### src/rtl/prog_loader.sv
// prog_loader: writes a host word stream into instruction memory and sectored data memory; gates core_run.
// Latency: write strobe/address/data are registered and appear one cycle after the word is accepted.
// Backpressure: none, in_ready is always high. Optional LOADER_CHECKSUM_EN adds a trailing checksum word per load.
module prog_loader #(
    parameter int IMEM_AW = 8,
    parameter int DATA_W  = 16
) (
    input  logic               clock,
    input  logic               reset_n,
    input  logic               in_valid,
    input  logic [DATA_W-1:0]  in_data,
    output logic               in_ready,
    output logic               imem_we,
    output logic [IMEM_AW-1:0] imem_addr,
    output logic [DATA_W-1:0]  imem_wdata,
    output logic               dmem_we,
    output logic [3:0]         dmem_sector,
    output logic [3:0]         dmem_addr,
    output logic [DATA_W-1:0]  dmem_wdata,
    output logic               core_run,
    output logic               busy,
    output logic               err
);

    localparam logic [3:0]         CMD_LOAD_INSTR = 4'd1;
    localparam logic [3:0]         CMD_LOAD_DATA  = 4'd2;
    localparam logic [3:0]         CMD_RUN        = 4'd3;
    localparam logic [3:0]         CMD_HALT       = 4'd4;
    localparam logic [IMEM_AW-1:0] IADDR_ONE      = IMEM_AW'(1);

    typedef enum logic [2:0] {
        ST_IDLE    = 3'd0,
        ST_IADDR   = 3'd1,
        ST_PAYLOAD = 3'd2,
        ST_RUN     = 3'd3
`ifdef LOADER_CHECKSUM_EN
        , ST_CKSUM = 3'd4
`endif
    } state_t;

    state_t               state_q, state_d;
    logic [7:0]           rem_q, rem_d;
    logic                 is_instr_q, is_instr_d;
    logic [IMEM_AW-1:0]   iaddr_q, iaddr_d;
    logic [3:0]           dsec_q, dsec_d;
    logic [3:0]           daddr_q, daddr_d;
    logic                 err_q, err_d;
    logic                 imem_we_q, imem_we_d;
    logic [IMEM_AW-1:0]   imem_addr_q, imem_addr_d;
    logic [DATA_W-1:0]    imem_wdata_q, imem_wdata_d;
    logic                 dmem_we_q, dmem_we_d;
    logic [3:0]           dmem_sector_q, dmem_sector_d;
    logic [3:0]           dmem_addr_q, dmem_addr_d;
    logic [DATA_W-1:0]    dmem_wdata_q, dmem_wdata_d;
`ifdef LOADER_CHECKSUM_EN
    logic [DATA_W-1:0]    csum_q, csum_d;
`endif

    logic [3:0] hdr_cmd;
    logic [3:0] hdr_sector;
    logic [7:0] hdr_n;

    assign hdr_cmd    = in_data[15:12];
    assign hdr_sector = in_data[11:8];
    assign hdr_n      = in_data[7:0];

    always_comb begin
        state_d       = state_q;
        rem_d         = rem_q;
        is_instr_d    = is_instr_q;
        iaddr_d       = iaddr_q;
        dsec_d        = dsec_q;
        daddr_d       = daddr_q;
        err_d         = err_q;
        imem_we_d     = 1'b0;
        imem_addr_d   = imem_addr_q;
        imem_wdata_d  = imem_wdata_q;
        dmem_we_d     = 1'b0;
        dmem_sector_d = dmem_sector_q;
        dmem_addr_d   = dmem_addr_q;
        dmem_wdata_d  = dmem_wdata_q;
`ifdef LOADER_CHECKSUM_EN
        csum_d        = csum_q;
`endif
        if (in_valid) begin
            case (state_q)
                ST_IDLE: begin
                    case (hdr_cmd)
                        CMD_LOAD_INSTR: begin
                            err_d = 1'b0;
                            if (hdr_n != 8'd0) begin
                                rem_d      = hdr_n;
                                is_instr_d = 1'b1;
                                state_d    = ST_IADDR;
                            end
                        end
                        CMD_LOAD_DATA: begin
                            err_d   = 1'b0;
                            dsec_d  = hdr_sector;
                            daddr_d = 4'd0;
                            if (hdr_n != 8'd0) begin
                                rem_d      = hdr_n;
                                is_instr_d = 1'b0;
`ifdef LOADER_CHECKSUM_EN
                                csum_d     = '0;
`endif
                                state_d    = ST_PAYLOAD;
                            end
                        end
                        CMD_RUN: begin
                            err_d   = 1'b0;
                            state_d = ST_RUN;
                        end
                        CMD_HALT: ;
                        default: err_d = 1'b1;
                    endcase
                end
                ST_IADDR: begin
                    iaddr_d = in_data[IMEM_AW-1:0];
`ifdef LOADER_CHECKSUM_EN
                    csum_d  = '0;
`endif
                    state_d = ST_PAYLOAD;
                end
                ST_PAYLOAD: begin
                    if (is_instr_q) begin
                        imem_we_d    = 1'b1;
                        imem_addr_d  = iaddr_q;
                        imem_wdata_d = in_data;
                        iaddr_d      = iaddr_q + IADDR_ONE;
                    end else begin
                        dmem_we_d     = 1'b1;
                        dmem_sector_d = dsec_q;
                        dmem_addr_d   = daddr_q;
                        dmem_wdata_d  = in_data;
                        daddr_d       = daddr_q + 4'd1;
                        // crossing the end of a sector rolls into the next one
                        if (daddr_q == 4'd15) begin
                            dsec_d = dsec_q + 4'd1;
                        end
                    end
`ifdef LOADER_CHECKSUM_EN
                    csum_d = csum_q + in_data;
`endif
                    rem_d = rem_q - 8'd1;
                    if (rem_q == 8'd1) begin
`ifdef LOADER_CHECKSUM_EN
                        state_d = ST_CKSUM;
`else
                        state_d = ST_IDLE;
`endif
                    end
                end
`ifdef LOADER_CHECKSUM_EN
                ST_CKSUM: begin
                    if (in_data != csum_q) begin
                        err_d = 1'b1;
                    end
                    state_d = ST_IDLE;
                end
`endif
                ST_RUN: begin
                    if (hdr_cmd == CMD_HALT) begin
                        err_d   = 1'b0;
                        state_d = ST_IDLE;
                    end else begin
                        err_d = 1'b1;
                    end
                end
                default: state_d = ST_IDLE;
            endcase
        end
    end

    always_ff @(posedge clock or negedge reset_n) begin
        if (!reset_n) begin
            state_q       <= ST_IDLE;
            rem_q         <= '0;
            is_instr_q    <= 1'b0;
            iaddr_q       <= '0;
            dsec_q        <= '0;
            daddr_q       <= '0;
            err_q         <= 1'b0;
            imem_we_q     <= 1'b0;
            imem_addr_q   <= '0;
            imem_wdata_q  <= '0;
            dmem_we_q     <= 1'b0;
            dmem_sector_q <= '0;
            dmem_addr_q   <= '0;
            dmem_wdata_q  <= '0;
`ifdef LOADER_CHECKSUM_EN
            csum_q        <= '0;
`endif
        end else begin
            state_q       <= state_d;
            rem_q         <= rem_d;
            is_instr_q    <= is_instr_d;
            iaddr_q       <= iaddr_d;
            dsec_q        <= dsec_d;
            daddr_q       <= daddr_d;
            err_q         <= err_d;
            imem_we_q     <= imem_we_d;
            imem_addr_q   <= imem_addr_d;
            imem_wdata_q  <= imem_wdata_d;
            dmem_we_q     <= dmem_we_d;
            dmem_sector_q <= dmem_sector_d;
            dmem_addr_q   <= dmem_addr_d;
            dmem_wdata_q  <= dmem_wdata_d;
`ifdef LOADER_CHECKSUM_EN
            csum_q        <= csum_d;
`endif
        end
    end

    assign in_ready    = 1'b1;
    assign imem_we     = imem_we_q;
    assign imem_addr   = imem_addr_q;
    assign imem_wdata  = imem_wdata_q;
    assign dmem_we     = dmem_we_q;
    assign dmem_sector = dmem_sector_q;
    assign dmem_addr   = dmem_addr_q;
    assign dmem_wdata  = dmem_wdata_q;
    assign core_run    = (state_q == ST_RUN);
    assign busy        = (state_q != ST_IDLE) && (state_q != ST_RUN);
    assign err         = err_q;

endmodule

### config.mk
export PLATFORM = ihp-sg13g2
export DESIGN_NAME = prog_loader
export DESIGN_NICKNAME = d
export VERILOG_FILES = /design/src/rtl/prog_loader.sv
export SDC_FILE = /design/constraint.sdc
export NUM_CORES = 1
export LEC_CHECK = 0
export ABC_AREA = 1
export BUFFER_PORTS_ARGS = -buffer_cell sg13g2_buf_2
export CORE_MARGIN = 30
export CORE_UTILIZATION = 50
export DETAILED_ROUTE_END_ITERATION = 8
export GPL_ROUTABILITY_DRIVEN = 0
export PLACE_DENSITY = 0.8
export SYNTH_ARGS = -nofsm -noshare
export SYNTH_HDL_FRONTEND = slang
export SYNTH_SLANG_ARGS = --single-unit
export TNS_END_PERCENT = 30
### constraint.sdc
create_clock -name clock -period 1.9 [get_ports clock]
set_input_delay 0 -clock clock [delete_from_list [all_inputs] [get_ports clock]]
set_output_delay 0 -clock clock [all_outputs]
set_load 0.005 [all_outputs]
## Yosys cells after proc, flatten, opt, wreduce, memory -nomap -nowiden

Cells that the tools add are included.

| operators by class | value |
|---|---|
| $add $sub $neg | 4 |
| equality and inequality tests | 24 |
| muxes and demuxes | 30 |
| bitwise operators | 1 |
| reduce and logical (&&, ||, !) cells | 19 |

Operators with widths:

| cell | count |
|---|---|
| one-hot mux 8 bit (2 select lines) | 2 |
| two-way mux 8 bit | 3 |
| two-way mux 4 bit | 5 |
| inequality test 2 bit (second input constant) | 9 |
| one-hot mux 4 bit (2 select lines) | 2 |
| two-way mux 3 bit | 4 |
| one-hot mux 3 bit (4 select lines) | 1 |
| AND reduction 3 bit | 4 |
| AND reduction 5 bit | 2 |
| two-way mux 1 bit | 9 |
| one-hot mux 3 bit (3 select lines) | 1 |
| adder 4 x 1 -> 4 bit (second input constant) | 2 |
| adder 8 x 1 -> 8 bit (second input constant) | 1 |
| == test 4 x 2 -> 1 bit (second input constant) | 2 |
| == test 8 x 1 -> 1 bit (second input constant) | 1 |
| AND reduction 4 bit | 2 |
| nonzero test 2 bit | 4 |
| nonzero test 8 bit | 1 |
| subtractor 8 x 1 -> 8 bit (second input constant) | 1 |
| == test 3 x 2 -> 1 bit (second input constant) | 2 |
| inequality test 3 bit (second input constant) | 2 |
| one-hot mux 1 bit (2 select lines) | 3 |
| AND reduction 6 bit | 1 |
| == test 4 x 1 -> 1 bit (second input constant) | 1 |
| 12 further kinds | 13 |

| storage, ports and cells | value |
|---|---|
| bits in registers | 79 |
| input bits | 19 |
| logic and storage cells | 92 |

## Longest topological paths before layout

Gate-level depths: netlist (run 1).

| logic depth | value |
|---|---|
| depth after elaboration | 4 |
| depth in mapped cells | 10 |

## Worst setup path before layout (run 1)

OpenSTA, ideal clock, no wires.

| timing path | value |
|---|---|
| kind | register to register |
| start | register state_q[1] |
| end | register imem_addr_q[3] (netlist: imem_addr[3]) |
| setup time | 0.123 ns |
| data arrival time | 0.892 ns |
| required time | 1.777 ns |
| path slack | 0.885 ns |
| cell stages (with the launch flop) | 10 |
| path buffers | 3 |
| cells stage by stage | dfrbpq_1 buf_8 inv_1 nor2_2 nand2_2 nor2_2 buf_4 buf_2 nor2_1 a21oi_1 |

| between the ends | value |
|---|---|
| word-level cells in the longest chain between the ends | 2 |

RTL lines:

| item | RTL line | source |
|---|---|---|
| from (decl) | 41 | `state_t state_q, state_d;` |
| from (signal assigned) | 195 | `state_q <= state_d;` |
| == test 3 x 2 -> 1 bit | 86 | `case (state_q)` |
| AND reduction 3 bit (no line) | n/a |  |
| to (signal assigned) | 203 | `imem_addr_q <= imem_addr_d;` |
| to (decl) | 49 | `logic [IMEM_AW-1:0] imem_addr_q, imem_addr_d;` |

Every way passes these cells.
A chain may end at the register's enable or synchronous reset.

## Worst setup path in the final report (run 1)

| timing path | value |
|---|---|
| start | register state_q[0] |
| end | register imem_wdata_q[2] (netlist: imem_wdata[2]) |

| between the ends | value |
|---|---|
| word-level cells in the longest chain between the ends | 2 |

RTL lines:

| item | RTL line | source |
|---|---|---|
| == test 3 x 2 -> 1 bit | 86 |  |
| AND reduction 3 bit (no line) | n/a |  |
| to (signal assigned) | 204 | `imem_wdata_q <= imem_wdata_d;` |
| to (decl) | 50 | `logic [DATA_W-1:0] imem_wdata_q, imem_wdata_d;` |

Every way passes these cells.

==> reports/summary.txt, run 1 <==
outcome - finished with violations
failing checks - fanout limit
Crit path arrival time - 1.57 ns
distinct cell type count after synthesis - 24
Critical Path RT - 2.11 ns
setup TNS - 0 ns
sequential area share after synthesis - 58.0%
num rows - 30
RSZ-0062 raised after global routing - no
Peak Freq - 0.735 GHz
via count - 3260
die height - 175 microns
FF-to-FF setup slack - 0.54 ns
post-synth top area share - 58.0%
Tap Cells - 0
port bufs - 71
die width - 175 microns
post-synthesis cell count - 421
first-pass GRT wire length - 21.4 mm
Core Area - 13000 sq um
TritonCTS clock tree - done
final hold violation count - 0
# nets final - 567
Final Cell Area - 8030 sq um
gr usage total - 6.16%
DRC - 0
Setup CP Type - reg -> reg
CTS root buf - buf_4
Max-slew headroom - 89.0%
# diodes - 0
power per cell area - 771 nW/um^2
initial core utilization - 50.9%
antenna violations before repair - 0
worst vdd ir - 7620 uV
clock buffer count from CTS - 17
Setup crit start kind - flip-flop
Post-CTS Resized - 0
synthesis-to-finish area growth - 21.8%
yosys warns - 1
Layout Cells excl Fill - 548
max-cap viol count - 0
FF-to-FF path depth - 8
Power, Total - 6.20 mW
Tmin final - 1.36 ns
clk buf depth - 2
grt ovf - 0
pin count of the biggest net entering global routing - 17
placed cells - 511
Final Skew - 0.00550 ns
Post-Syn Area per Cell - 15.7 sq um
post-synthesis cell area - 6590 sq um
Skew-Pair Late Insertion Delay - 0.33 ns
synthesized flop and latch total - 78
Ports - 73
post-route ant nets - 0
critical-path maximum fanout - 8
Detail Placement HPWL - 10.7 mm
final slew viol count - 0
max-fanout violation count - 1
leading area contributor after synthesis - dfrbpq_1
Via density - 5.95
Pre-antenna DRT Iters - 4
vias in the first global route - 3256
Worst Slack Setup Final - 0.540 ns
syn nets - 440
dpl ws - 0.567 ns
setup bufs post-CTS - 0
Num Clock Sinks - 78
hold path depth - 4
period utilisation layout - 71.6%
top cells by area, synth - dfrbpq_1, a21oi_1, nor2_1
Min-Delay Path Class - in -> reg
H-tree levels - 4
full die area - 30600 sq um
Worst-path clk slew - 0.03 ns
share of layout cells above drive strength 1 - 17.2%
Final Setup Violations - 0
placed cell areas - 7340 sq um
element type at the critical path end - flip-flop
WL final - 13.7 mm
Least-Margin Pin Slew - 0.276 ns
Leakage - 359 nW
per-cell routed wire length - 24.9 microns
Iter 0 DRT Violations - 167
final cells by class:
| type | count | area, sq um |
|---|---|---|
| flip-flops and latches | 78 | 3820 |
| inverters | 49 | 267 |
| fillers | 652 | 4920 |
| repair buffers | 125 | 1200 |
| multi-input cells | 276 | 2340 |
| tie cells | 1 | 7.26 |
| clock buffers | 17 | 392 |
| clock inverters | 2 | 10.9 |
layout by cell type (no fill, tap or decap), types with 3 or more instances in the layout:
master,netlist,final
buf_1,7,36
buf_2,8,71
nand3_1,21,21
a22oi_1,3,3
nand2_1,59,59
mux2_1,5,5
nor2_2,3,3
nor2_1,81,81
buf_8,1,16
dlygate4sd3_1,0,18
inv_1,49,51
dfrbpq_1,78,78
nand2b_1,6,6
o21ai_1,20,20
a21oi_1,66,66
critical path, cell delays in order, from the launching register on:
cell and delay, ns:
dfrbpq_1 0.22, nor2_2 0.13, nand2_2 0.10, nor2_2 0.17, buf_1 0.18, buf_1 0.14
buf_1 0.16, nor2_1 0.06, a21oi_1 0.06
worst paths after layout:
check / startpoint / endpoint
worst max-delay path: state_q[0] / imem_wdata[2]
worst min-delay path: in_data[9] / imem_wdata[9]
worst max register to register: state_q[0] / imem_wdata[2]
worst min register to register: rem_q[7] / rem_q[7]
max in group asynchronous: reset_n / dmem_addr[3]
min in group asynchronous: reset_n / rem_q[6]
Yosys cell counts:
| library cell | n |
|---|---|
| a21o_1 | 1 |
| buf_2 | 8 |
| nor3_1 | 2 |
| nor2_2 | 3 |
| nand2_1 | 59 |
| inv_1 | 49 |
| nand4_1 | 2 |
| and2_1 | 1 |
| xnor2_1 | 2 |
| nand2_2 | 2 |
| mux2_1 | 5 |
| nand2b_1 | 6 |
| xor2_1 | 1 |
| buf_4 | 1 |
| buf_1 | 7 |
| a22oi_1 | 3 |
| nor2b_2 | 1 |
| a21oi_1 | 66 |
| nand3_1 | 21 |
| o21ai_1 | 20 |
| tiehi | 1 |
| buf_8 | 1 |
| nor2_1 | 81 |
| dfrbpq_1 | 78 |
cells by family (layout without fill, tap and decap cells):
group / after synthesis / in the layout / synth area share [%]
mux: 5 / 5 / 1.38
compound gates: 90 / 90 / 12.5
xor+xnor: 3 / 3 / 0.660
buf+inv: 66 / 193 / 6.49
flops: 78 / 78 / 58.0
other cells: 1 / 1 / 0.110
simple gates: 178 / 178 / 20.9
what timing repair did:
item / in CTS / in global routing
setup endpoints to repair: 0 / 0
endpoints found under the hold margin: 49 / 0
hold buffers: 18 / 0
per-stage QoR:
stage | util (%) | hold slack (ns)
after floorplan | - | 0.0970
after detailed placement | 56.6 | 0.199
after global routing | 62.0 | 0.238
final | 62.0 | 0.251
after CTS | 62.0 | 0.223
after global placement | 56.6 | 0.202
report_power, final:
| part | internal (mW) | switching [mW] |
|---|---|---|
| sequential | 3.26 | 0.293 |
| combinational | 0.710 | 0.897 |
| clock | 0.637 | 0.402 |
per-layer routing:
layer / vias up / track usage, % / wire length, microns
Metal1: 1672 / - / -
Metal2: 1485 / 15.5 / 7460
Metal3: 103 / 9.56 / 5690
Metal4: 0 / 0.274 / 520
Metal5: - / 0 / 0
state kept, by name (all words and copies together), names as in the netlist:
signal       count
iaddr_q          8
dmem_wdata      16
dmem_addr        4
imem_wdata      16
is_instr_q       1
rem_q            8
imem_we          1
err              1
dsec_q           4
state_q          2
imem_addr        8
dmem_we          1
daddr_q          4
dmem_sector      4
Power figures use the tool's default switching activity.
==> run 2: changes to the inputs <==
--- a/config.mk
+++ b/config.mk
@@ -5,13 +5,13 @@
 export SDC_FILE = /design/constraint.sdc
 export NUM_CORES = 1
 export LEC_CHECK = 0
-export ABC_AREA = 1
+export ABC_AREA = 0
 export BUFFER_PORTS_ARGS = -buffer_cell sg13g2_buf_2
 export CORE_MARGIN = 30
 export CORE_UTILIZATION = 50
 export DETAILED_ROUTE_END_ITERATION = 8
 export GPL_ROUTABILITY_DRIVEN = 0
-export PLACE_DENSITY = 0.8
+export PLACE_DENSITY = 0.83
 export SYNTH_ARGS = -nofsm -noshare
 export SYNTH_HDL_FRONTEND = slang
 export SYNTH_SLANG_ARGS = --single-unit
==> constraint.sdc (replaced) <==
create_clock -name clock -period 1.2 [get_ports clock]
set_input_delay 0 -clock clock [delete_from_list [all_inputs] [get_ports clock]]
set_output_delay 0 -clock clock [all_outputs]
set_load 0.005 [all_outputs]
==> run 2 against run 1 <==
Compared with the run above: the flow still finishes with violations (fanout limit); global-route usage about the same; critical path type unchanged; synthesized cell count down 21%; largest cell class unchanged; non-clock buffer count grew 16; combinational power up 84%; via count is 7.2% lower; clock power up 60%; critical path depth down 3.
==> reports/summary.txt, run 2 <==
outcome - finished with violations (unchanged)
failing checks - fanout limit (unchanged)
Top Layer Used - Metal4 (unchanged)
port bufs - 71 (unchanged)
final slew viol count - 0 (unchanged)
element type at the critical path end - flip-flop (unchanged)
commonest non-fill, non-tap cell in the layout - buf_2 (was nor2_1)
die width - 176 microns (was 175 microns)
synthesized flop and latch total - 78 (unchanged)
vias in the first global route - 3096 (was 3256)
commonest cells in the netlist - dfrbpq_1, mux2_1, o21ai_1 (was nor2_1, dfrbpq_1, a21oi_1)
Peak Freq - 0.884 GHz (was 0.735 GHz)
antenna violations before repair - 0 (unchanged)
Final Cell Area - 8220 sq um (was 8030 sq um)
# nets final - 491 (was 567)
CP most frequent cell - a21oi_1 (was buf_1)
pin count of the biggest net entering global routing - 17 (unchanged)
crit path cell chain - nand2b_2 > nor3_2 > a21o_1 > a21oi_1 > a21oi_1 (was nor2_2 > nand2_2 > nor2_2 > buf_1 > buf_1 > buf_1 > nor2_1 > a21oi_1)
Setup crit start kind - flip-flop (unchanged)
Critical Path RT - 1.41 ns (was 2.11 ns)
syn nets - 350 (was 440)
post-synthesis cell area - 6680 sq um (was 6590 sq um)
Leakage - 366 nW (was 359 nW)
Final Setup Violations - 0 (unchanged)
clk buf depth - 2 (unchanged)
Metal2 wire length - 7.30 mm (was 7.46 mm)
die height - 176 microns (was 175 microns)
Skew-Pair Late Insertion Delay - 0.34 ns (was 0.33 ns)
setup TNS - 0 ns (unchanged)
WL Metal4 - 502 microns (was 520 microns)
Ports - 73 (unchanged)
initial core utilization - 51.1% (was 50.9%)
Final Skew - 0.00779 ns (was 0.00550 ns)
gr usage total - 6.14% (was 6.16%)
Post-Syn Area per Cell - 20.2 sq um (was 15.7 sq um)
reg-to-reg startpoint - state_q[0] (unchanged)
sequential area share after synthesis - 57.2% (was 58.0%)
Min-Delay Path Class - in -> async (was in -> reg)
max-cap viol count - 0 (unchanged)
most common cell in the synthesized netlist - dfrbpq_1 (was nor2_1)
num rows - 30 (unchanged)
Detail Placement HPWL - 10.7 mm (about the same)
Metal3 Wirelength - 6.03 mm (was 5.69 mm)
Max-slew headroom - 87.0% (was 89.0%)
grt ovf - 0 (unchanged)
Num Clock Sinks - 78 (unchanged)
power per cell area - 1270 nW/um^2 (was 771 nW/um^2)
leading area contributor after synthesis - dfrbpq_1 (unchanged)
max-fanout violation count - 1 (unchanged)
# diodes - 0 (unchanged)
register area - 3820 sq um (about the same)
top cells by area, synth - dfrbpq_1, mux2_1, o21ai_1 (was dfrbpq_1, a21oi_1, nor2_1)
share of layout cells above drive strength 1 - 23.5% (was 17.2%)
WL final - 13.8 mm (was 13.7 mm)
Critical Path Max Stage Delay - 0.24 ns (was 0.22 ns)
Filler cells - 631 (was 652)
yosys warns - 1 (unchanged)
RSZ-0062 raised after global routing - no (unchanged)
full die area - 30800 sq um (was 30600 sq um)
final hold violation count - 0 (unchanged)
DRC - 0 (unchanged)
Core Area - 13100 sq um (was 13000 sq um)
CTS root buf - buf_4 (unchanged)
FF-to-FF path depth - 5 (was 8)
synthesis-to-finish area growth - 23.1% (was 21.8%)
critical-path maximum fanout - 8 (unchanged)
distinct cell type count after synthesis - 31 (was 24)
post-synth top area share - 57.2% (was 58.0%)
Multi-input gate area - 2510 sq um (was 2340 sq um)
period utilisation layout - 94.3% (was 71.6%)
Iter 0 DRT Violations - 156 (was 167)
via count - 3026 (was 3260)
slowest CP cell - a21o_1 (was dfrbpq_1)
Worst-path clk slew - 0.03 ns (about the same)
Setup CP Type - reg -> reg (unchanged)
Pre-antenna DRT Iters - 4 (unchanged)
placed cell areas - 7470 sq um (was 7340 sq um)
TritonCTS clock tree - done (unchanged)
Tmin final - 1.13 ns (was 1.36 ns)
CP startpoint - state_q[0] (unchanged)
post-route ant nets - 0 (unchanged)
Least-Margin Pin Slew - 0.325 ns (was 0.276 ns)
Tap Cells - 0 (unchanged)
post-synthesis cell count - 331 (was 421)
top_reg_cell synth - dfrbpq_1 (unchanged)
H-tree levels - 4 (unchanged)
commonest cells after routing, fill and taps aside - buf_2, dfrbpq_1, mux2_1 (was nor2_1, dfrbpq_1, buf_2)
Via density - 6.41 (was 5.95)
clock buffer count from CTS - 17 (unchanged)
first-pass GRT wire length - 21.3 mm (was 21.4 mm)
per-cell routed wire length - 29.3 microns (was 24.9 microns)
worst vdd ir - 15100 uV (was 7620 uV)
Crit path arrival time - 1.34 ns (was 1.57 ns)
[run 2: cell count changes after synthesis, moves of 10 or more]
cell,previous run,this run
a21oi_1,66,27
inv_1,49,14
mux2_1,5,49
nand2_1,59,14
nand3_1,21,11
nor2_1,81,15
nor3_1,2,13
o21ai_1,20,39
[run 2: final timing paths]
path                                  end  slack [ns]
setup / recovery                 rem_q[2]        0.07
hold / removal                 daddr_q[0]        0.25
setup reg to reg                 rem_q[2]        0.07
hold reg to reg                  rem_q[6]        0.29
max in group asynchronous   imem_wdata[5]        0.37
min in group clock         dmem_wdata[11]        0.25
[run 2: logic make-up (layout without fill, tap and decap cells)]
family                 after synthesis  after routing  synth area share (%)
buffers and inverters               33            174                  5.14
multiplexers                        49             49                  13.3
AND/OR/NAND/NOR                     84             84                  11.7
flip-flops                          78             78                  57.2
AO/OA/AOI/OAI                       85             85                  12.3
other                                1              1                 0.109
XOR/XNOR                             1              1                 0.217
[run 2: critical path, delay by kind of cell (launching register included)]
| kind | cells | cell delay, ns |
|---|---|---|
| flops | 1 | 0.21 |
| simple gates | 2 | 0.35 |
| compound gates | 3 | 0.44 |
[run 2: where the power goes]
group / internal, mW / switching [mW] / total [mW]
clock network: 1.01 / 0.650 / 1.66
registers: 5.23 / 0.560 / 5.79
logic: 1.60 / 1.36 / 2.96
[run 2: routing by layer]
| layer | up-vias | global-route usage (%) |
|---|---|---|
| Metal5 | - | 0 |
| Metal4 | 0 | 0 |
| Metal3 | 108 | 9.64 |
| Metal2 | 1391 | 15.6 |
| Metal1 | 1527 | - |
[run 2: per-stage QoR]
stage / std cells / power, mW / hold WS, ns / util (%) / worst slack, ns
after CTS: 472 / 10.5 / 0.235 / 62.7 / 0.00542
after detailed placement: 434 / 8.72 / 0.217 / 57.2 / 0.0184
final: 472 / 10.4 / 0.248 / 62.9 / 0.0689
after global routing: 472 / 11.0 / 0.226 / 62.9 / 0.00285
after floorplan: 331 / 7.47 / 0.0970 / - / 0.129
after global placement: 433 / 8.57 / 0.217 / 57.1 / 0.0444
[run 2: final cells by class]
cell class | count | share of cell area [%]
multi-input combinational | 219 | 30.6
timing repair buffer | 141 | 17.0
tie | 1 | 0.0883
clock buffer | 17 | 4.77
sequential | 78 | 46.5
clock inverter | 2 | 0.132
inverter | 14 | 0.927
[run 2: timing repair]
| item | CTS | global route |
|---|---|---|
| hold buffers | 19 | 0 |
| setup buffers | 0 | 0 |
| endpoints found under the hold margin | 57 | 0 |
| gates resized for setup | 1 | 6 |
| gates cloned | 0 | 0 |
| setup endpoints to repair | 1 | 33 |
